Note: the PDK is modified. The flow below ran on ASAP7 with modified .lib files, in which the cells' delays, pin capacitances and power were randomly rescaled. The results are therefore not those of the original ASAP7. The other PDK files (.lef, .gds, wire RC) are unchanged.

`src/rtl/gb_timer.sv`:
```
// gb_timer: DMG DIV/TIMA/TMA/TAC timer block.
// Falling-edge TIMA clocking with delayed TMA reload and IRQ.
module gb_timer #(
    parameter int          RELOAD_DELAY = 4,
    parameter logic [15:0] BASE_ADDR    = 16'hFF04
) (
    input  logic        Clk,
    input  logic        reset_n,
    input  logic [15:0] mem_addr,
    input  logic [7:0]  data_out,
    input  logic        mem_wr,
    output logic [7:0]  rd_data,
    output logic        timer_irq,
    output logic [7:0]  div_out
);

    localparam int CW = (RELOAD_DELAY > 1) ? $clog2(RELOAD_DELAY) : 1;
    localparam logic [CW-1:0] RLD_INIT = CW'(RELOAD_DELAY - 1);

    typedef enum logic {
        IDLE,
        RELOADING
    } state_t;

    state_t        state, state_n;
    logic [CW-1:0] rcnt, rcnt_n;
    logic [15:0]   div_cnt, div_n;
    logic [7:0]    tima, tima_n;
    logic [7:0]    tma, tma_n;
    logic [2:0]    tac, tac_n;
    logic          tick_hist, tick_n;
    logic          tap;
    logic          inc;
    logic          reload;
    logic [7:0]    rd_n;

    logic sel_div, sel_tima, sel_tma, sel_tac;

    assign sel_div  = (mem_addr == BASE_ADDR);
    assign sel_tima = (mem_addr == BASE_ADDR + 16'd1);
    assign sel_tma  = (mem_addr == BASE_ADDR + 16'd2);
    assign sel_tac  = (mem_addr == BASE_ADDR + 16'd3);

    // Reload fires in the cycle the down-counter sits at zero
    assign reload    = (state == RELOADING) && (rcnt == '0);
    assign timer_irq = reload;
    assign div_out   = div_cnt[15:8];

    // Next-state: divider, tick edge detect, TIMA and reload sequencing
    always_comb begin
        div_n   = div_cnt + 16'd1;
        tac_n   = tac;
        tma_n   = tma;
        tima_n  = tima;
        state_n = state;
        rcnt_n  = rcnt;
        tap     = 1'b0;
        if (mem_wr && sel_div)
            div_n = '0;
        if (mem_wr && sel_tac)
            tac_n = data_out[2:0];
        if (mem_wr && sel_tma)
            tma_n = data_out;
        unique case (tac_n[1:0])
            2'b00: tap = div_n[9];
            2'b01: tap = div_n[3];
            2'b10: tap = div_n[5];
            2'b11: tap = div_n[7];
        endcase
        tick_n = tap & tac_n[2];
        inc    = tick_hist & ~tick_n;
        if (reload) begin
            tima_n  = tma_n;
            state_n = IDLE;
        end else begin
            if (state == RELOADING)
                rcnt_n = rcnt - CW'(1);
            if (mem_wr && sel_tima) begin
                tima_n  = data_out;
                state_n = IDLE;
            end else if (inc) begin
                tima_n = tima + 8'd1;
                if (tima == 8'hFF) begin
                    state_n = RELOADING;
                    rcnt_n  = RLD_INIT;
                end
            end
        end
    end

    // Read mux reflects the values being committed on this edge
    always_comb begin
        rd_n = 8'hFF;
        unique case (1'b1)
            sel_div:  rd_n = div_n[15:8];
            sel_tima: rd_n = tima_n;
            sel_tma:  rd_n = tma_n;
            sel_tac:  rd_n = {5'b11111, tac_n};
            default:  rd_n = 8'hFF;
        endcase
    end

    // State registers
    always_ff @(posedge Clk or negedge reset_n) begin
        if (!reset_n) begin
            state     <= IDLE;
            rcnt      <= '0;
            div_cnt   <= '0;
            tima      <= '0;
            tma       <= '0;
            tac       <= '0;
            tick_hist <= 1'b0;
            rd_data   <= 8'hFF;
        end else begin
            state     <= state_n;
            rcnt      <= rcnt_n;
            div_cnt   <= div_n;
            tima      <= tima_n;
            tma       <= tma_n;
            tac       <= tac_n;
            tick_hist <= tick_n;
            rd_data   <= rd_n;
        end
    end

endmodule

```
`config.mk`:
```
export PLATFORM = asap7
export DESIGN_NAME = gb_timer
export DESIGN_NICKNAME = d
export VERILOG_FILES = /design/src/rtl/gb_timer.sv
export SDC_FILE = /design/constraint.sdc
export NUM_CORES = 1
export LEC_CHECK = 0
export BUFFER_PORTS_ARGS = -buffer_cell BUFx2_ASAP7_75t_R
export CAP_MARGIN = 10
export CORE_AREA = 0.8 0.8 8.8 12.2
export CORNER = TC
export DETAILED_ROUTE_END_ITERATION = 8
export DIE_AREA = 0 0 9.6 13
export GPL_ROUTABILITY_DRIVEN = 0
export PLACE_DENSITY_LB_ADDON = 0.25
export SLEW_MARGIN = 20
export SYNTH_ARGS = -nofsm -noshare
export SYNTH_HDL_FRONTEND = slang
export SYNTH_SLANG_ARGS = --single-unit
export TC_NLDM_LIB_FILES = /design/modified/asap7sc7p5t_AO_RVT_TT_nldm_211120.lib /design/modified/asap7sc7p5t_INVBUF_RVT_TT_nldm_220122.lib /design/modified/asap7sc7p5t_OA_RVT_TT_nldm_211120.lib /design/modified/asap7sc7p5t_SIMPLE_RVT_TT_nldm_211120.lib /design/modified/asap7sc7p5t_SEQ_RVT_TT_nldm_220123.lib
```
`constraint.sdc`:
```
# times in ps, capacitances in fF
create_clock -name Clk -period 720 [get_ports Clk]
set_clock_uncertainty 15 [all_clocks]
set_input_delay 72 -clock Clk [delete_from_list [all_inputs] [get_ports Clk]]
set_output_delay 72 -clock Clk [all_outputs]
set_load 0.5 [all_outputs]
```
`asap7_excerpts/config.mk`:
```
# Some lines of asap7/config.mk
# A value set with ?= is a default, which the design's own settings replace.
export DONT_USE_CELLS          = *x1p*_ASAP7* *xp*_ASAP7*
export DONT_USE_CELLS          += SDF* ICG*
export IO_PLACER_H             ?= M4
export IO_PLACER_V             ?= M5
export MIN_ROUTING_LAYER       ?= M2
export MIN_CLK_ROUTING_LAYER   ?= M4
export MAX_ROUTING_LAYER       ?= M7
```
`asap7_excerpts/tech.lef`:
```
# Some lines of asap7/lef/asap7_tech_1x_201209.lef
LAYER M2
  TYPE ROUTING ;
  DIRECTION HORIZONTAL ;
  WIDTH 0.018 ;
  PITCH 0.045 0.036 ;
END M2
LAYER M3
  TYPE ROUTING ;
  DIRECTION VERTICAL ;
  PITCH 0.036 ;
  WIDTH 0.018 ;
END M3
LAYER M4
  TYPE ROUTING ;
  DIRECTION HORIZONTAL ;
  PITCH 0.048 ;
  WIDTH 0.024 ;
END M4
LAYER M5
  TYPE ROUTING ;
  DIRECTION VERTICAL ;
  PITCH 0.048 ;
  WIDTH 0.024 ;
END M5
LAYER M6
  TYPE ROUTING ;
  DIRECTION HORIZONTAL ;
  PITCH 0.064 ;
  WIDTH 0.032 ;
END M6
LAYER M7
  TYPE ROUTING ;
  DIRECTION VERTICAL ;
  PITCH 0.064 ;
  WIDTH 0.032 ;
  TYPE ROUTING ;
  DIRECTION VERTICAL ;
END M7
# Some lines of asap7/lef/asap7sc7p5t_28_R_1x_220121a.lef
SITE asap7sc7p5t
  CLASS CORE ;
  SIZE 0.054 BY 0.270 ;
END asap7sc7p5t
```
`asap7_excerpts/setRC.tcl`:
```
# Some lines of asap7/setRC.tcl
# kohm/um and fF/um, for estimates until the routed wires are extracted.
set_layer_rc -layer M2 -resistance 4.62311E-02 -capacitance 1.84542E-01
set_layer_rc -layer M3 -resistance 3.63251E-02 -capacitance 1.53955E-01
set_layer_rc -layer M4 -resistance 2.03083E-02 -capacitance 1.89434E-01
set_layer_rc -layer M5 -resistance 1.93005E-02 -capacitance 1.71593E-01
set_layer_rc -layer M6 -resistance 1.18619E-02 -capacitance 1.76146E-01
set_layer_rc -layer M7 -resistance 1.25311E-02 -capacitance 1.47030E-01
set_wire_rc -signal -resistance 3.23151E-02 -capacitance 1.73323E-01
set_wire_rc -clock -resistance 5.13971E-02 -capacitance 1.44549E-01
```
`asap7_excerpts/modified/cells.lib`:
```
/* modified .lib (not the original values) */
/* An excerpt, not the whole library; the values are the modified ones that the flow read. Cells:
   for some kinds of gate, the type with the most instances after synthesis of run 1. Some cells of
   the worst setup path after layout of run 1 are included. Some of that path's arcs have their
   delay table, with only the index points near the path's slews and loads. Where several tables fit
   an arc's edges, the slowest sets its delay; tables that set no delay on this path are left out.
   The other tables are samples, cut to their first index points. All files have the units and
   conditions of the first. Other cells, attributes and tables are omitted. */
/* /design/modified/asap7sc7p5t_AO_RVT_TT_nldm_211120.lib (modified) */
library (asap7sc7p5t_AO_RVT_TT_nldm_211120) {
  delay_model : table_lookup;
  capacitive_load_unit (1,ff);
  leakage_power_unit : "1pW";
  time_unit : "1ps";
  voltage_unit : "1V";
  nom_voltage : 0.7;
  lu_table_template (delay_template_7x7_x1) {
    variable_1 : input_net_transition;
    variable_2 : total_output_net_capacitance;
  }
  power_lut_template (power_template_7x7_x1) {
    variable_1 : input_transition_time;
    variable_2 : total_output_net_capacitance;
  }
  cell (AO21x1_ASAP7_75t_R) {
    area : 0.08748;
    leakage_power () {
      value : 74.0131;
    }
    pin (Y) {
      direction : output;
      function : "(A1 * A2) + (B)";
      max_capacitance : 46.08;
      internal_power () {
        related_pin : "B";
        when : "(!A1 * !A2)";
        rise_power (power_template_7x7_x1) {
          index_1 ("5, 10, 20");
          index_2 ("0.72, 1.44");
          values ( \
            "0.0859112, 0.0893571", \
            "0.0823752, 0.0856264", \
            "0.0789106, 0.0816507" \
          );
        }
      }
    }
    pin (A1) {
      direction : input;
      capacitance : 0.422579;
      rise_capacitance : 0.422579;
      fall_capacitance : 0.416084;
    }
    pin (A2) {
      direction : input;
      capacitance : 0.433215;
      rise_capacitance : 0.433215;
      fall_capacitance : 0.432904;
    }
    pin (B) {
      direction : input;
      capacitance : 0.43376;
      rise_capacitance : 0.429028;
      fall_capacitance : 0.43376;
    }
  }
  cell (AO21x2_ASAP7_75t_R) {
    area : 0.10206;
    pin (Y) {
      direction : output;
      function : "(A1 * A2) + (B)";
      max_capacitance : 92.16;
      timing () {
        related_pin : "A2";
        timing_sense : positive_unate;
        timing_type : combinational;
        cell_fall (delay_template_7x7_x1) {
          index_1 ("20, 40");
          index_2 ("1.44, 2.88, 5.76");
          values ( \
            "49.5646, 55.6872, 65.8079", \
            "60.0934, 66.1945, 76.2797" \
          );
        }
      }
    }
    pin (A1) {
      direction : input;
      capacitance : 0.422818;
      rise_capacitance : 0.422818;
      fall_capacitance : 0.417062;
    }
    pin (A2) {
      direction : input;
      capacitance : 0.434568;
      rise_capacitance : 0.434568;
      fall_capacitance : 0.434262;
    }
    pin (B) {
      direction : input;
      capacitance : 0.435059;
      rise_capacitance : 0.429557;
      fall_capacitance : 0.435059;
    }
  }
}
/* /design/modified/asap7sc7p5t_INVBUF_RVT_TT_nldm_220122.lib (modified) */
library (asap7sc7p5t_INVBUF_RVT_TT_nldm_211120) {
  lu_table_template (delay_template_7x7_x1) {
    variable_1 : input_net_transition;
    variable_2 : total_output_net_capacitance;
  }
  power_lut_template (power_template_7x7_x1) {
    variable_1 : input_transition_time;
    variable_2 : total_output_net_capacitance;
  }
  cell (BUFx2_ASAP7_75t_R) {
    area : 0.0729;
    leakage_power () {
      value : 150.069;
    }
    pin (Y) {
      direction : output;
      function : "A";
      max_capacitance : 92.16;
      timing () {
        related_pin : "A";
        timing_sense : positive_unate;
        timing_type : combinational;
        cell_rise (delay_template_7x7_x1) {
          index_1 ("5, 10");
          index_2 ("1.44, 2.88");
          values ( \
            "20.7383, 24.7986", \
            "22.9152, 26.8902" \
          );
        }
      }
      internal_power () {
        related_pin : "A";
        rise_power (power_template_7x7_x1) {
          index_1 ("5, 10, 20");
          index_2 ("1.44, 2.88");
          values ( \
            "0.132083, 0.138399", \
            "0.129312, 0.135104", \
            "0.123546, 0.127244" \
          );
        }
      }
    }
    pin (A) {
      direction : input;
      capacitance : 0.406052;
      rise_capacitance : 0.406052;
      fall_capacitance : 0.406015;
    }
  }
  cell (INVx1_ASAP7_75t_R) {
    area : 0.04374;
    leakage_power () {
      value : 33.2532;
    }
    pin (Y) {
      direction : output;
      function : "!A";
      max_capacitance : 46.08;
      timing () {
        related_pin : "A";
        timing_sense : negative_unate;
        timing_type : combinational;
        cell_rise (delay_template_7x7_x1) {
          index_1 ("5, 10, 20");
          index_2 ("0.72, 1.44");
          values ( \
            "9.18651, 13.0889", \
            "11.5701, 15.4491", \
            "15.419, 20.3072" \
          );
        }
      }
    }
    pin (A) {
      direction : input;
      capacitance : 0.502142;
      rise_capacitance : 0.502142;
      fall_capacitance : 0.501914;
    }
  }
}
/* /design/modified/asap7sc7p5t_OA_RVT_TT_nldm_211120.lib (modified) */
library (asap7sc7p5t_OA_RVT_TT_nldm_211120) {
  lu_table_template (delay_template_7x7_x1) {
    variable_1 : input_net_transition;
    variable_2 : total_output_net_capacitance;
  }
  cell (OA21x2_ASAP7_75t_R) {
    area : 0.10206;
    leakage_power () {
      value : 144.036;
    }
    pin (Y) {
      direction : output;
      function : "(A1 * B) + (A2 * B)";
      max_capacitance : 92.16;
    }
    pin (A1) {
      direction : input;
      capacitance : 0.576871;
      rise_capacitance : 0.569031;
      fall_capacitance : 0.576871;
    }
    pin (A2) {
      direction : input;
      capacitance : 0.608287;
      rise_capacitance : 0.607281;
      fall_capacitance : 0.608287;
    }
    pin (B) {
      direction : input;
      capacitance : 0.59556;
      rise_capacitance : 0.59556;
      fall_capacitance : 0.587715;
    }
  }
  cell (OAI22x1_ASAP7_75t_R) {
    area : 0.1458;
    pin (Y) {
      direction : output;
      function : "(!A1 * !A2) + (!B1 * !B2)";
      max_capacitance : 46.08;
      timing () {
        related_pin : "A1";
        timing_sense : negative_unate;
        timing_type : combinational;
        when : "(!A2 * B1 * !B2)";
        cell_fall (delay_template_7x7_x1) {
          index_1 ("20, 40");
          index_2 ("0.72, 1.44");
          values ( \
            "14.8261, 17.3215", \
            "19.3515, 22.6381" \
          );
        }
      }
    }
    pin (A1) {
      direction : input;
      capacitance : 1.11308;
      rise_capacitance : 1.09639;
      fall_capacitance : 1.11308;
    }
    pin (A2) {
      direction : input;
      capacitance : 1.25653;
      rise_capacitance : 1.25653;
      fall_capacitance : 1.25454;
    }
    pin (B1) {
      direction : input;
      capacitance : 1.0179;
      rise_capacitance : 1.01615;
      fall_capacitance : 1.0179;
    }
    pin (B2) {
      direction : input;
      capacitance : 1.16666;
      rise_capacitance : 1.16666;
      fall_capacitance : 1.15055;
    }
  }
}
/* /design/modified/asap7sc7p5t_SIMPLE_RVT_TT_nldm_211120.lib (modified) */
library (asap7sc7p5t_SIMPLE_RVT_TT_nldm_211120) {
  lu_table_template (delay_template_7x7_x1) {
    variable_1 : input_net_transition;
    variable_2 : total_output_net_capacitance;
  }
  cell (AND3x1_ASAP7_75t_R) {
    area : 0.08748;
    leakage_power () {
      value : 77.5852;
    }
    pin (Y) {
      direction : output;
      function : "(A * B * C)";
      max_capacitance : 46.08;
      timing () {
        related_pin : "A";
        timing_sense : positive_unate;
        timing_type : combinational;
        cell_rise (delay_template_7x7_x1) {
          index_1 ("5, 10");
          index_2 ("0.72, 1.44, 2.88");
          values ( \
            "40.5209, 47.5184, 59.4853", \
            "42.9182, 50.0031, 61.8326" \
          );
        }
      }
    }
    pin (A) {
      direction : input;
      capacitance : 0.583857;
      rise_capacitance : 0.583211;
      fall_capacitance : 0.583857;
    }
    pin (B) {
      direction : input;
      capacitance : 0.547485;
      rise_capacitance : 0.547485;
      fall_capacitance : 0.53569;
    }
    pin (C) {
      direction : input;
      capacitance : 0.546767;
      rise_capacitance : 0.546767;
      fall_capacitance : 0.533884;
    }
  }
  cell (NAND2x1_ASAP7_75t_R) {
    area : 0.08748;
    leakage_power () {
      value : 67.5143;
    }
    pin (Y) {
      direction : output;
      function : "(!A) + (!B)";
      max_capacitance : 46.08;
      timing () {
        related_pin : "A";
        timing_sense : negative_unate;
        timing_type : combinational;
        cell_rise (delay_template_7x7_x1) {
          index_1 ("5, 10, 20");
          index_2 ("0.72, 1.44");
          values ( \
            "14.0091, 18.0108", \
            "16.3249, 20.4579", \
            "21.2634, 25.3186" \
          );
        }
      }
    }
    pin (A) {
      direction : input;
      capacitance : 0.752539;
      rise_capacitance : 0.752539;
      fall_capacitance : 0.725018;
    }
    pin (B) {
      direction : input;
      capacitance : 0.752652;
      rise_capacitance : 0.751521;
      fall_capacitance : 0.752652;
    }
  }
  cell (NOR2x1_ASAP7_75t_R) {
    area : 0.08748;
    leakage_power () {
      value : 94.3722;
    }
    pin (Y) {
      direction : output;
      function : "(!A * !B)";
      max_capacitance : 46.08;
      timing () {
        related_pin : "A";
        timing_sense : negative_unate;
        timing_type : combinational;
        cell_rise (delay_template_7x7_x1) {
          index_1 ("5, 10, 20");
          index_2 ("0.72, 1.44");
          values ( \
            "10.3507, 13.4797", \
            "12.0276, 15.1813", \
            "14.69, 18.1993" \
          );
        }
      }
    }
    pin (A) {
      direction : input;
      capacitance : 0.720979;
      rise_capacitance : 0.693895;
      fall_capacitance : 0.720979;
    }
    pin (B) {
      direction : input;
      capacitance : 0.73237;
      rise_capacitance : 0.73237;
      fall_capacitance : 0.730591;
    }
  }
  cell (OR3x1_ASAP7_75t_R) {
    area : 0.08748;
    leakage_power () {
      value : 115.58;
    }
    pin (Y) {
      direction : output;
      function : "(A) + (B) + (C)";
      max_capacitance : 46.08;
    }
    pin (A) {
      direction : input;
      capacitance : 0.544188;
      rise_capacitance : 0.544188;
      fall_capacitance : 0.542259;
    }
    pin (B) {
      direction : input;
      capacitance : 0.508817;
      rise_capacitance : 0.498404;
      fall_capacitance : 0.508817;
    }
    pin (C) {
      direction : input;
      capacitance : 0.50908;
      rise_capacitance : 0.497695;
      fall_capacitance : 0.50908;
    }
  }
  cell (OR4x1_ASAP7_75t_R) {
    area : 0.10206;
    pin (Y) {
      direction : output;
      function : "(A) + (B) + (C) + (D)";
      max_capacitance : 46.08;
      timing () {
        related_pin : "D";
        timing_sense : positive_unate;
        timing_type : combinational;
        cell_fall (delay_template_7x7_x1) {
          index_1 ("20, 40");
          index_2 ("0.72, 1.44, 2.88, 5.76");
          values ( \
            "43.5039, 47.9909, 55.2478, 67.3977", \
            "47.2573, 51.7312, 58.9514, 71.0975" \
          );
        }
      }
    }
    pin (A) {
      direction : input;
      capacitance : 0.548481;
      rise_capacitance : 0.548481;
      fall_capacitance : 0.545098;
    }
    pin (B) {
      direction : input;
      capacitance : 0.507707;
      rise_capacitance : 0.497788;
      fall_capacitance : 0.507707;
    }
    pin (C) {
      direction : input;
      capacitance : 0.503955;
      rise_capacitance : 0.494067;
      fall_capacitance : 0.503955;
    }
    pin (D) {
      direction : input;
      capacitance : 0.521853;
      rise_capacitance : 0.510409;
      fall_capacitance : 0.521853;
    }
  }
  cell (OR5x1_ASAP7_75t_R) {
    area : 0.11664;
    pin (Y) {
      direction : output;
      function : "(A) + (B) + (C) + (D) + (E)";
      max_capacitance : 46.08;
      timing () {
        related_pin : "B";
        timing_sense : positive_unate;
        timing_type : combinational;
        cell_fall (delay_template_7x7_x1) {
          index_1 ("20, 40, 80");
          index_2 ("0.72, 1.44");
          values ( \
            "47.814, 52.8165", \
            "52.6419, 57.5748", \
            "61.1436, 66.2907" \
          );
        }
      }
    }
    pin (A) {
      direction : input;
      capacitance : 0.475328;
      rise_capacitance : 0.475328;
      fall_capacitance : 0.474073;
    }
    pin (B) {
      direction : input;
      capacitance : 0.432094;
      rise_capacitance : 0.421504;
      fall_capacitance : 0.432094;
    }
    pin (C) {
      direction : input;
      capacitance : 0.430566;
      rise_capacitance : 0.419672;
      fall_capacitance : 0.430566;
    }
    pin (D) {
      direction : input;
      capacitance : 0.431145;
      rise_capacitance : 0.420478;
      fall_capacitance : 0.431145;
    }
    pin (E) {
      direction : input;
      capacitance : 0.465468;
      rise_capacitance : 0.454028;
      fall_capacitance : 0.465468;
    }
  }
  cell (TIEHIx1_ASAP7_75t_R) {
    area : 0.04374;
    leakage_power () {
      value : 1.0522;
    }
    pin (H) {
      direction : output;
      function : "1";
    }
  }
  cell (XNOR2x2_ASAP7_75t_R) {
    area : 0.16038;
    pin (Y) {
      direction : output;
      function : "(A * B) + (!A * !B)";
      max_capacitance : 92.16;
      timing () {
        related_pin : "B";
        timing_sense : positive_unate;
        timing_type : combinational;
        when : "A";
        cell_fall (delay_template_7x7_x1) {
          index_1 ("10, 20, 40");
          index_2 ("1.44, 2.88");
          values ( \
            "48.4858, 54.896", \
            "52.7846, 59.206", \
            "60.9661, 67.3701" \
          );
        }
      }
    }
    pin (A) {
      direction : input;
      capacitance : 0.81703;
      rise_capacitance : 0.81345;
      fall_capacitance : 0.81703;
    }
    pin (B) {
      direction : input;
      capacitance : 0.789892;
      rise_capacitance : 0.789892;
      fall_capacitance : 0.702047;
    }
  }
  cell (XOR2x2_ASAP7_75t_R) {
    area : 0.16038;
    leakage_power () {
      value : 241.688;
    }
    pin (Y) {
      direction : output;
      function : "(A * !B) + (!A * B)";
      max_capacitance : 92.16;
      timing () {
        related_pin : "B";
        timing_sense : negative_unate;
        timing_type : combinational;
        when : "A";
        cell_rise (delay_template_7x7_x1) {
          index_1 ("20, 40, 80");
          index_2 ("1.44, 2.88");
          values ( \
            "66.7987, 73.5072", \
            "77.1998, 84.0247", \
            "92.0428, 98.7476" \
          );
        }
      }
    }
    pin (A) {
      direction : input;
      capacitance : 0.773503;
      rise_capacitance : 0.704883;
      fall_capacitance : 0.773503;
    }
    pin (B) {
      direction : input;
      capacitance : 0.816506;
      rise_capacitance : 0.816506;
      fall_capacitance : 0.810043;
    }
  }
}
/* /design/modified/asap7sc7p5t_SEQ_RVT_TT_nldm_220123.lib (modified) */
library (asap7sc7p5t_SEQ_RVT_TT_nldm_220123) {
  lu_table_template (delay_template_7x7) {
    variable_1 : input_net_transition;
    variable_2 : total_output_net_capacitance;
  }
  power_lut_template (passive_power_template_7x1) {
    variable_1 : input_transition_time;
  }
  cell (DFFASRHQNx1_ASAP7_75t_R) {
    area : 0.37908;
    leakage_power () {
      value : 279.898;
    }
    pin (QN) {
      direction : output;
      function : "IQN";
      max_capacitance : 46.08;
      timing () {
        related_pin : "CLK";
        timing_sense : non_unate;
        timing_type : rising_edge;
        cell_fall (delay_template_7x7) {
          index_1 ("10, 20, 40");
          index_2 ("1.44, 2.88");
          values ( \
            "111.336, 128.238", \
            "117.583, 134.49", \
            "128.12, 145.031" \
          );
        }
      }
    }
    pin (CLK) {
      direction : input;
      capacitance : 0.467528;
      rise_capacitance : 0.467528;
      fall_capacitance : 0.465707;
      internal_power () {
        when : "(!D * !RESETN * !SETN * !QN)";
        rise_power (passive_power_template_7x1) {
          index_1 ("5, 10");
          values ( \
            "0.256333, 0.253544" \
          );
        }
      }
    }
    pin (D) {
      direction : input;
      capacitance : 0.567296;
      rise_capacitance : 0.567296;
      fall_capacitance : 0.564343;
    }
    pin (RESETN) {
      direction : input;
      capacitance : 0.747188;
      rise_capacitance : 0.747188;
      fall_capacitance : 0.744697;
    }
    pin (SETN) {
      direction : input;
      capacitance : 1.09024;
      rise_capacitance : 1.08801;
      fall_capacitance : 1.09024;
    }
    ff (IQN,IQNN) {
      clear : "!SETN";
      clocked_on : "CLK";
      next_state : "!D";
      preset : "!RESETN";
    }
  }
}
```
Results with the modified .lib:
======== Word level (Yosys, flattened, before mapping) ========
Cells that the tools add are included.
Widths: inputs -> output; s select.
operators by class
  $add $sub $neg .......................... 3
  equal/unequal tests ..................... 8
  muxes and demuxes ....................... 16
  bitwise gates (word level) .............. 3
  reductions and logical operators ........ 10
operators with widths
  kind                   count
  $eq 16x16->1 const B   4
  $mux 8                 4
  $pmux 8 s4             1
  $add 16x1->16 const B  1
  $mux 16                1
  $add 8x1->8 const B    1
  $eq 8x8->1 const B     1
  $mux 2                 4
  $reduce_bool 3->1      2
  $logic_and 1x1->1      5
  $eq 2x2->1 const B     2
  $logic_not 2->1        2
  $mux 1                 4
  $pmux 1 s4             1
  $mux 3                 1
  $and 1x1->1            2
  $eq 2x1->1 const B     1
  $reduce_and 2->1       1
  $sub 2x1->2 const B    1
  $not 1->1              1
storage, ports and cells
  flip-flop bits (word level) ............. 47
  input port bits ......................... 27
  output and inout bits ................... 17
  word-level logic and storage cells ...... 48

======== Longest topological paths before layout ========
Gate-level depths: netlist of run 1.
  depth in word-level cells ............... 12
  depth in mapped cells ................... 13
  depth with buffers taken out ............ 11

======== Worst setup path before layout of run 1 ========
OpenSTA, ideal clock, no wires.
  path kind ............................... reg2reg
  start point ............................. reg div_cnt[0]
  end point ............................... reg rd_data[7]
  library setup time ...................... 35.0 ps
  arrival ................................. 658.4 ps
  data required time ...................... 670.0 ps
  slack ................................... 11.6 ps
  cell stages (with the launch flop) ...... 13
  path buffers ............................ 2
  period minus slack after synthesis ...... 708.4 ps
  path through ............................ DFFASRHQNx1 OR5x1 BUFx2 OR3x1 OR3x1 XNOR2x2 AOI21x1 OAI22x1 AO21x2 OR4x1 XOR2x2 AO221x1 BUFx2
between the ends
  cells in the longest elaborated chain, start to end .. 10
ends and longest elaborated chain
  element                   line  source
  start: declaration        27    logic [15:0] div_cnt, div_n;
  start signal: assignment  117   div_cnt <= div_n;
  $add 16x1->16 (*)         51    div_n = div_cnt + 16'd1;
  $mux 16 (*)               58    if (mem_wr && sel_div)
  $pmux 1 s4                64    unique case (tac_n[1:0])
  $and 1x1->1               70    tick_n = tap & tac_n[2];
  $not 1->1                 71    inc = tick_hist & ~tick_n;
  $and 1x1->1               71
  $mux 8                    81    end else if (inc) begin
  $mux 8                    78    if (mem_wr && sel_tima) begin
  $mux 8                    72    if (reload) begin
  $pmux 8 s4 (*)            94    unique case (1'b1)
  named net rd_n[7]         35    logic [7:0] rd_n;
  end signal: assignment    122   rd_data <= rd_n;
  end: declaration          12    output logic [7:0] rd_data,
Mark *: on every way through the listed nets, which the timed path passes. The rest lies on a longest branch.
A chain may end at the register's enable or synchronous reset.

======== Worst setup path after layout of run 1 ========
  start point ............................. reg div_cnt[4]
  end point ............................... reg rd_data[7]
between the ends
  cells in the longest elaborated chain, start to end .. 10
ends and longest elaborated chain
  element            line
  $add 16x1->16 (*)  51
  $mux 16 (*)        58
  $pmux 1 s4         64
  $and 1x1->1        70
  $not 1->1          71
  $and 1x1->1        71
  $mux 8             81
  $mux 8             78
  $mux 8             72
  $pmux 8 s4 (*)     94
Mark *: on every way between the ends. The rest lies on a longest branch, timed or not.

======== Use of the excerpt's cells after synthesis of run 1 ========
instances and area
  cell type                      count  area (µm²)
  DFFASRHQNx1                    47     17.817
  INVx1                          34     1.487
  AO21x1                         26     2.274
  BUFx2                          26     1.895
  AND3x1                         21     1.837
  OR3x1                          20     1.750
  NAND2x1                        17     1.487
  NOR2x1                         13     1.137
  XOR2x2                         9      1.443
  OA21x2                         9      0.919
  XNOR2x2                        5      0.802
  OR4x1                          4      0.408
  OR5x1                          2      0.233
  AO21x2                         2      0.204
  OAI22x1                        1      0.146
  TIEHIx1                        1      0.044
  types not in the excerpt (24)  80     9.375
  total                          317    43.259

======== Slew, load and delay along the final worst setup path of run 1 ========
With extracted wires. A load is pins plus wire; the timer also models wire resistance, so a delay can differ from the table's value at that load.
start of the path
  path kind ............................... reg2reg
  launch clock arrival .................... 69.7 ps
arc by arc
  cell type    timing arc  transitions   input wire delay (ps)  input transition (ps)  output load (fF)  cell delay (ps)
  DFFASRHQNx1  CLK -> QN   rise -> fall  0.0                    32.2                   2.03              130.9
  OR5x1        B -> Y      fall -> fall  0.1                    60.7                   1.40              61.8
  OR3x1        C -> Y      fall -> fall  0.2                    24.2                   2.23              42.6
  OR3x1        C -> Y      fall -> fall  0.1                    26.5                   2.79              45.5
  XNOR2x2      B -> Y      fall -> fall  0.3                    30.5                   1.55              57.5
  AOI21x1      A1 -> Y     fall -> rise  0.1                    22.0                   1.44              29.8
  OAI22x1      A1 -> Y     rise -> fall  0.2                    39.2                   1.24              21.5
  AO21x2       A2 -> Y     fall -> fall  0.1                    23.4                   3.58              59.7
  OR4x1        D -> Y      fall -> fall  0.5                    33.9                   1.58              51.3
  XOR2x2       B -> Y      fall -> rise  0.1                    23.5                   0.94              66.3
  AO221x1      A2 -> Y     rise -> rise  0.0                    19.5                   0.77              52.5
at the end point
  arrival ................................. 690.8 ps
  data required time ...................... 743.5 ps
  slack ................................... 52.7 ps

Results with the modified .lib:
==> impl_metrics.ini, run 1 <==
[floorplanning]
dieArea_um2 = 125
start_util = 0.481
num_rows = 42
die_h_um = 13
pin_count = 44
die_w_um = 9.60
coreArea_um2 = 90.0

[synthesis]
synth_fa_ha_area_frac = 0
synth_compound_area_frac = 0.166
yosys.area_share.xor_xnor = 0.0559
synth_cell_type_count = 40
synth_comb_area_leader = simple AND/OR/NAND/NOR gates
yosys_warnings = 1
synth.avg_cell_area_um2 = 0.136
syn_inst = 317
ys_ff_latch = 47
synth_area_um2 = 43.3
yosys.area_share.simple = 0.265
synth.yosys.seq_area_share = 0.412

[placed_design]
pre_cts_slack_ps = 30.9
dpl_cell_area_um2 = 49.4
io_buffer_count = 43
dp_hpwl_um = 658

[drt]
m4_length_um = 67
viasPerCell = 6.30
route.m3.wl_um = 469
drt-total-wl_um = 836
drcViolationCount = 0
drt-initial-drc-count = 34
wl_m2_um = 276
firstDrtPassIters = 4
wl_per_cell_um = 1.71
via_count = 3074
antenna_left = 0

[worst_setup_path]
cp.depth = 10
critPathLaunchType = flop
r2r-end = rd_data[7]
reg2reg_from = div_cnt[4]
cp_max_fo = 4
cp_slowest_cell = DFFASRHQNx1
path_cells = OR5x1, OR3x1, OR3x1, XNOR2x2, AOI21x1, OAI22x1, AO21x2, OR4x1, XOR2x2, AO221x1
crit_top_cell = OR3x1
cp_num_buf_inv = 0
max_stage_delay_ps = 131
setup.worst_path.start = div_cnt[4]
timing.reg2reg.setup_slack_ps = 53
cp.arrival_ps = 691
rr_worst_depth = 10
critPathKind = flop to flop
cp-end-kind = flop
critPathTopFamily = simple AND/OR/NAND/NOR gates
cp.required_ps = 743

[timing]
setup_viol = 0
hold_viol_final = 0
fin_hold_ws_ps = 4.24
fmax_ghz = 1.50
drv_slew = 0
setup_slack_ps = 52.7
finalCritPeriodShare = 0.927
worst_pin_slew_ps = 105
rsz0062_at_grt = no
period_minus_slack_ps = 667
relSlewSlack = 0.671
tns_ps = 0

[power_and_ir_drop]
finalPower_uw = 184
p_per_area_mw_per_mm2 = 3610
p_leak_nw = 37.3
peakVddDrop_mv = 0.931

[cts]
clkTransAtPathRegs_ps = 32
cts_tree = built
cts_buffers = 5
clock-sinks = 47
root_buffer = BUFx4
clock_latency_ps = 70
h-tree-depth = 2
cts_setup_buffers = 0
cts_buffer_depth = 2

[run]
maxCapViolations = 0

[finish]
num_antenna_cells = 0
drive_above_1_share = 0.361
nNetsFinal = 430
fin_area_um2 = 51.0
mostFrequentLayoutCells = BUFx2, DFFASRHQNx1, TIEHIx1
areaGrowthSynthToFinish_pct = 17.8
final_common_cell = BUFx2

[global_routing]
grt_overflow = 0
grt_max_degree = 28
grt_util_all_layers = 0.0863
grt_pass1_wl_um = 1360
grt_pass1_vias = 3014

[hold_path]
hp-start = data_out[0]
holdPathStages = 2
hold_path_end = tma[0]
worstHoldPathType = input port to flop

[run_status]
status = finished, final reports clean
## per-stage QoR
step,util,std cells
global placement,0.549,471
floorplan,-,363
detailed placement,0.549,471
global route,0.566,488
finish,0.566,488
CTS,0.565,487
## cell families after synthesis
kind of cell / count (synthesis)
and+or+nand+nor: 121
DFF: 47
xor gates and xnor gates: 15
AOI/OAI and AO/OA: 64
buffers and inverters: 69
other: 1
## synthesized netlist by cell type
cell          n  share of area
BUFx3         4         0.0081
NAND3x1       1         0.0037
XOR2x1        1         0.0040
OR4x1         4         0.0094
OR3x1        20          0.040
DFFASRHQNx1  47           0.41
AO21x2        2         0.0047
OA211x2       1         0.0027
AOI21x1       4          0.011
XNOR2x2       5          0.019
NOR2x1       13          0.026
OA31x2        2          0.010
OR5x1         2         0.0054
AND5x2        1         0.0067
NAND2x1      17          0.034
AND3x4        1         0.0047
TIEHIx1       1         0.0010
AND3x1       21          0.042
INVx2         1         0.0013
AND2x4        1         0.0034
BUFx6f        3          0.010
OAI22x1       1         0.0034
AND2x2       19          0.038
BUFx2        26          0.044
AND4x2        5          0.013
OAI21x1       8          0.022
AND3x2        1         0.0024
OR2x2         9          0.018
OA22x2        2         0.0067
AO21x1       26          0.053
INVx1        34          0.034
OA21x2        9          0.021
AO221x1       8          0.027
AO31x2        1         0.0054
OR5x2         1         0.0030
BUFx4         1         0.0024
XOR2x2        9          0.033
AND5x1        1         0.0027
OR4x2         1         0.0027
AND4x1        3         0.0071
## sequential cells by signal (all words and copies together), names as in the netlist
name / cells
tac: 3
tma: 8
div_cnt: 16
tick_hist: 1
tima: 8
state: 1
rd_data: 8
rcnt: 2
## power by group
| group | internal, mW | total (mW) | switching (mW) |
|---|---|---|---|
| Sequential | 0.0755 | 0.0851 | 0.00956 |
| Clock | 0.0163 | 0.0415 | 0.0252 |
| Combinational | 0.0320 | 0.0574 | 0.0254 |
| Total | 0.124 | 0.184 | 0.0601 |
## repair_timing
item                      4_1_cts  5_1_grt
hold buffers                    8        1
gates resized for setup         0        0
hold endpoints to repair       17        1
## metal layers
metal | track usage | part of all wire | vias up
M1 | - | - | 1175
M2 | 0.173 | 0.33 | 1689
M3 | 0.199 | 0.56 | 169
M4 | 0.0223 | 0.080 | 41
M5 | 0.0220 | 0.026 | 0
M6 | 0 | 0 | 0
M7 | 0 | 0 | -
## layout make-up
class	instances	area (um^2)
well taps	84	2.45
fillers	486	39.1
clock inverters	1	0.117
repair buffers	67	5.10
multi-input cells	200	21.1
clock buffers	7	0.802
flip-flops and latches	47	17.8
inverters	35	1.55
tie cells	47	2.06
## worst register-to-register path, stage delays in order (launching register included)
cell	delay [ps]
DFFASRHQNx1	131
OR5x1	62
OR3x1	43
OR3x1	46
XNOR2x2	58
AOI21x1	30
OAI22x1	22
AO21x2	60
OR4x1	52
XOR2x2	66
AO221x1	53
## how the worst max path moves through the flow
stage / endpoint / slack, ps
global route: rd_data[7] / 35
detailed placement: rd_data[7] / 31
floorplan: rd_data[7] / 12
global placement: rd_data[7] / 34
finish: rd_data[7] / 53
CTS: rd_data[7] / 51
Power figures use the tool's default switching activity.
==> run 2, diff against run 1 <==
--- a/config.mk
+++ b/config.mk
@@ -9,6 +9,7 @@
 export CAP_MARGIN = 10
 export CORE_AREA = 0.8 0.8 8.8 12.2
 export CORNER = TC
+export CTS_BUF_LIST = BUFx2_ASAP7_75t_R
 export DETAILED_ROUTE_END_ITERATION = 8
 export DIE_AREA = 0 0 9.6 13
 export GPL_ROUTABILITY_DRIVEN = 0
Results with the modified .lib:
==> run 2 against run 1 <==
  * Sequential share of layout area is 0.18 points higher
  * Count of clock-buffer cells in the layout is 2 lower
  * Largest power group unchanged
  * Via count is 0.23% lower
==> impl_metrics.ini, run 2 (synthesized netlist as in run 1, its figures left out) <==
[finish]
fillers = 493
nNetsFinal = 431
multiInputGateArea_um2 = 21.1
max_flop_register = div_cnt
areaGrowthSynthToFinish_pct = 17.2
post-route-util = 0.563
layout.cells.non_filler = 489
drive_above_1_share = 0.360
num_antenna_cells = 0
register_area_um2 = 17.8
largest_reg_flops = 16
final_common_cell = BUFx2
mostFrequentLayoutCells = BUFx2, DFFASRHQNx1, TIEHIx1

[hold_path]
worstHoldPathType = input port to async pin

[power_and_ir_drop]
p_per_area_mw_per_mm2 = 3440
p_leak_nw = 36.7
p_sw_uw = 60.2
swShare = 0.346
peakVddDrop_mv = 0.966
clockPowerShare = 0.183
power.share.combinational = 0.330
seq_power_share = 0.487
cell_internal_pwr_uw = 114
finalPower_uw = 174

[floorplanning]
die_h_um = 13
num_rows = 42
start_util = 0.481
die_w_um = 9.60
dieArea_um2 = 125
coreArea_um2 = 90.0
pin_count = 44

[cts]
clock_latency_ps = 69
cts_buffers = 5
cts_tree = built
h-tree-depth = 2
cts_buffer_depth = 2
root_buffer = BUFx2
clock-sinks = 47
clkTransAtPathRegs_ps = 53
cts_setup_buffers = 0

[worst_setup_path]
setup.worst_path.start = div_cnt[4]
cp-end-kind = flop
critPathKind = flop to flop
timing.reg2reg.setup_slack_ps = 46
cp.arrival_ps = 697
r2r-end = rd_data[7]
reg2reg_from = div_cnt[4]
critPathLaunchType = flop
cp_max_fo = 4
cp.required_ps = 743
rr_worst_depth = 10

[global_routing]
grt_pass1_vias = 3032
grt_overflow = 0
grt_util_all_layers = 0.0868
grt_max_degree = 28
grt_pass1_wl_um = 1360

[drt]
wl_per_cell_um = 1.71
drt-total-wl_um = 835
wl_m2_um = 280
drcViolationCount = 0
m4_length_um = 63
antenna_left = 0
via_count = 3067
route.m3.wl_um = 466
drt-initial-drc-count = 51
viasPerCell = 6.27
firstDrtPassIters = 4

[timing]
tns_ps = 0
hold_viol_final = 0
drv_slew = 0
relSlewSlack = 0.673
rsz0062_at_grt = no
fmax_ghz = 1.48
finalCritPeriodShare = 0.936
period_minus_slack_ps = 674
setup_slack_ps = 46.0
worst_pin_slew_ps = 105
setup_viol = 0

[placed_design]
dp_hpwl_um = 658
io_buffer_count = 43
pre_cts_slack_ps = 30.9
dp_cells = 471

[run_status]
status = finished, final reports clean

[run]
maxCapViolations = 0
run 2: changes by cell type in the layout (fill, tap and decap cells not counted):
cell	previous run	this run
BUFx10	1	0
BUFx2	52	58
BUFx3	16	15
BUFx4	5	0
INVx1	34	35
INVx2	1	2
run 2: worst max path at each step:
stage                 end  slack (ps)  cells after the start
2_1_floorplan  rd_data[7]          12                     12
3_3_place_gp   rd_data[7]          34                     11
3_5_place_dp   rd_data[7]          31                     11
4_1_cts        rd_data[7]          42                     10
5_1_grt        rd_data[7]          29                     10
6_report       rd_data[7]          46                     10
run 2: per-layer routing:
| metal | vias up | part of all wire | global-route usage |
|---|---|---|---|
| M1 | 1177 | - | - |
| M2 | 1687 | 0.34 | 0.174 |
| M3 | 163 | 0.56 | 0.199 |
| M4 | 40 | 0.075 | 0.0223 |
| M5 | 0 | 0.029 | 0.0234 |
| M6 | 0 | 0 | 0 |
| M7 | - | 0 | 0 |
run 2: cell type report:
class	instances	area share
inverters	35	0.0305
clock inverters	3	0.00431
well taps	84	0.0483
tie cells	47	0.0406
multi-input cells	200	0.416
repair buffers	68	0.102
clock buffers	5	0.00719
flip-flops and latches	47	0.351
run 2: repair_timing:
| action | 4_1_cts | 5_1_grt |
|---|---|---|
| hold endpoints to repair | 27 | 0 |
| endpoints found under the setup margin | 0 | 0 |
| hold buffers | 10 | 0 |
| gates resized for setup | 0 | 0 |
run 2: critical path: stages (launching register included):
cell	delay, ps
DFFASRHQNx1	139
OR5x1	62
OR3x1	43
OR3x1	45
XNOR2x2	57
AOI21x1	30
OAI22x1	21
AO21x2	60
OR4x1	51
XOR2x2	66
AO221x1	53
run 2: metrics by stage:
stage	hold WS (ps)	area (um^2)
after global routing	3.45	50.7
final	4.49	50.7
after CTS	4.67	50.7
after detailed placement	57.0	49.4
after global placement	56.6	49.4
after floorplan	7.40	45.3
run 2: power by group through the flow:
stage	logic (mW)	registers [mW]	clock network (mW)
after global routing	0.0603	0.0855	0.0345
after global placement	0.0557	0.0870	0
final	0.0575	0.0849	0.0319
after floorplan	0.0541	0.0867	0
after detailed placement	0.0562	0.0871	0
after CTS	0.0571	0.0847	0.0326
==> run 3, diff against run 2 <==
--- a/config.mk
+++ b/config.mk
@@ -7,13 +7,14 @@
 export LEC_CHECK = 0
 export BUFFER_PORTS_ARGS = -buffer_cell BUFx2_ASAP7_75t_R
 export CAP_MARGIN = 10
-export CORE_AREA = 0.8 0.8 8.8 12.2
+export CORE_AREA = 0.8 0.8 13 8.4
 export CORNER = TC
 export CTS_BUF_LIST = BUFx2_ASAP7_75t_R
 export DETAILED_ROUTE_END_ITERATION = 8
-export DIE_AREA = 0 0 9.6 13
+export DIE_AREA = 0 0 13.8 9.2
 export GPL_ROUTABILITY_DRIVEN = 0
 export PLACE_DENSITY_LB_ADDON = 0.25
+export RECOVER_POWER = 25
 export SLEW_MARGIN = 20
 export SYNTH_ARGS = -nofsm -noshare
 export SYNTH_HDL_FRONTEND = slang
Results with the modified .lib:
==> run 3 against run 2 <==
  * Cell count fell by 5.7%
  * Largest power group unchanged
  * First-iteration DRC count rose by 37%
  * Combinational power barely moved
  * Critical path depth did not move
  * Core utilization fell by 1.8 points
  * Cell area fell by 1.2%
  * Hold slack improved by 3.6 ps
  * Worst setup slack got worse by 21 ps
==> impl_metrics.ini, run 3 (synthesized netlist as in run 1, its figures left out) <==
[finish]
nNetsFinal = 431
num_antenna_cells = 0
drive_above_1_share = 0.363
fin_area_um2 = 50.1
max_flop_register = div_cnt
mostFrequentLayoutCells = BUFx2, DFFASRHQNx1, TIEHIx1
areaGrowthSynthToFinish_pct = 15.8
final_common_cell = BUFx2
fillers = 503
largest_reg_flops = 16

[timing]
tns_ps = 0
setup_viol = 0
finalCritPeriodShare = 0.965
fmax_ghz = 1.44
relSlewSlack = 0.441
period_minus_slack_ps = 695
hold_viol_final = 0
rsz0062_at_grt = no
drv_slew = 0
worst_pin_slew_ps = 179

[worst_setup_path]
cp-end-kind = flop
cp_max_fo = 5
critPathLaunchType = flop
cp.required_ps = 745
cp.arrival_ps = 720
critPathKind = flop to flop

[run_status]
status = finished, final reports clean

[floorplanning]
num_rows = 28
die_w_um = 13.8
pin_count = 44
dieArea_um2 = 127
coreArea_um2 = 91.9
die_h_um = 9.20
start_util = 0.471

[global_routing]
grt_max_degree = 32
grt_pass1_wl_um = 1430
grt_pass1_vias = 2825
grt_util_all_layers = 0.0891
grt_overflow = 0

[power_and_ir_drop]
p_per_area_mw_per_mm2 = 3510
power.share.combinational = 0.328
clockPowerShare = 0.190
p_sw_uw = 62.0
swShare = 0.352
p_leak_nw = 36.6
cell_internal_pwr_uw = 114
seq_power_share = 0.481
peakVddDrop_mv = 1.08

[placed_design]
dpl_cell_area_um2 = 48.5
dp_hpwl_um = 697
io_buffer_count = 43

[cts]
clock-sinks = 47
clock_latency_ps = 72
cts_resized = 0
clkTransAtPathRegs_ps = 57
cts_buffer_depth = 2
root_buffer = BUFx2
h-tree-depth = 2
cts_setup_buffers = 0
cts_buffers = 5
cts_tree = built

[run]
maxCapViolations = 0

[drt]
drt-initial-drc-count = 70
firstDrtPassIters = 4
antenna_left = 0
drcViolationCount = 0
wl_per_cell_um = 1.94
via_count = 3157
viasPerCell = 6.85
drt-total-wl_um = 894

[hold_path]
worstHoldPathType = input port to flop
run 3: path summary, 6_finish.rpt:
kind / start / to / slack [ps] / cells past startpoint
min reg2reg: rcnt[1] / rcnt[1] / 84 / 1
min: data_out[5] / tma[5] / 8 / 3
max: div_cnt[1] / rd_data[7] / 25 / 10
min in group asynchronous: reset_n / tac[2] / 16 / 4
max reg2reg: div_cnt[1] / rd_data[7] / 25 / 10
max in group asynchronous: reset_n / rd_data[2] / 525 / 4
run 3: cell type report:
cell class	instances	area (um^2)	area share
tie	47	2.06	0.0410
tap	56	1.63	0.0326
multi-input combinational	200	21.1	0.421
timing repair buffer	68	5.15	0.103
clock inverter	3	0.467	0.00931
inverter	35	1.55	0.0308
clock buffer	5	0.365	0.00728
sequential	47	17.8	0.356
run 3: power groups by stage:
stage               clock network (mW)  logic, mW  registers (mW)
CTS                             0.0343     0.0573          0.0847
global route                    0.0368     0.0611          0.0855
finish                          0.0335     0.0578          0.0848
global placement                     0     0.0557          0.0870
detailed placement                   0     0.0566          0.0869
floorplan                            0     0.0541          0.0867
run 3: per-layer routing:
layer | routed length [um] | track usage | up-vias
M7 | 0 | 0 | -
M6 | 0 | 0 | 0
M5 | 14 | 0.0201 | 0
M4 | 89 | 0.0295 | 20
M3 | 384 | 0.152 | 212
M2 | 405 | 0.236 | 1748
M1 | - | - | 1177
run 3: critical path, cell delays in order, from the launching register on:
cell	delay (ps)
DFFASRHQNx1	139
OR5x1	66
OR3x1	45
OR3x1	45
XNOR2x2	58
AOI21x1	30
OAI22x1	30
AO21x2	67
OR4x1	51
XOR2x2	66
AO221x1	52
run 3: repair_timing:
item	4_1_cts	5_1_grt
setup endpoints to repair	0	0
hold buffers	10	1
hold endpoints to repair	24	1
run 3: stage by stage:
step                 util  hold slack [ps]  setup slack, ps  cells  total power, mW
global placement    0.528             51.6             21.4    442            0.143
global route        0.545             1.16             7.08    461            0.183
floorplan               -             7.40             11.6    363            0.141
detailed placement  0.528             51.1             16.3    442            0.143
finish              0.545             8.07             25.4    461            0.176
CTS                 0.545             2.37             32.2    460            0.176
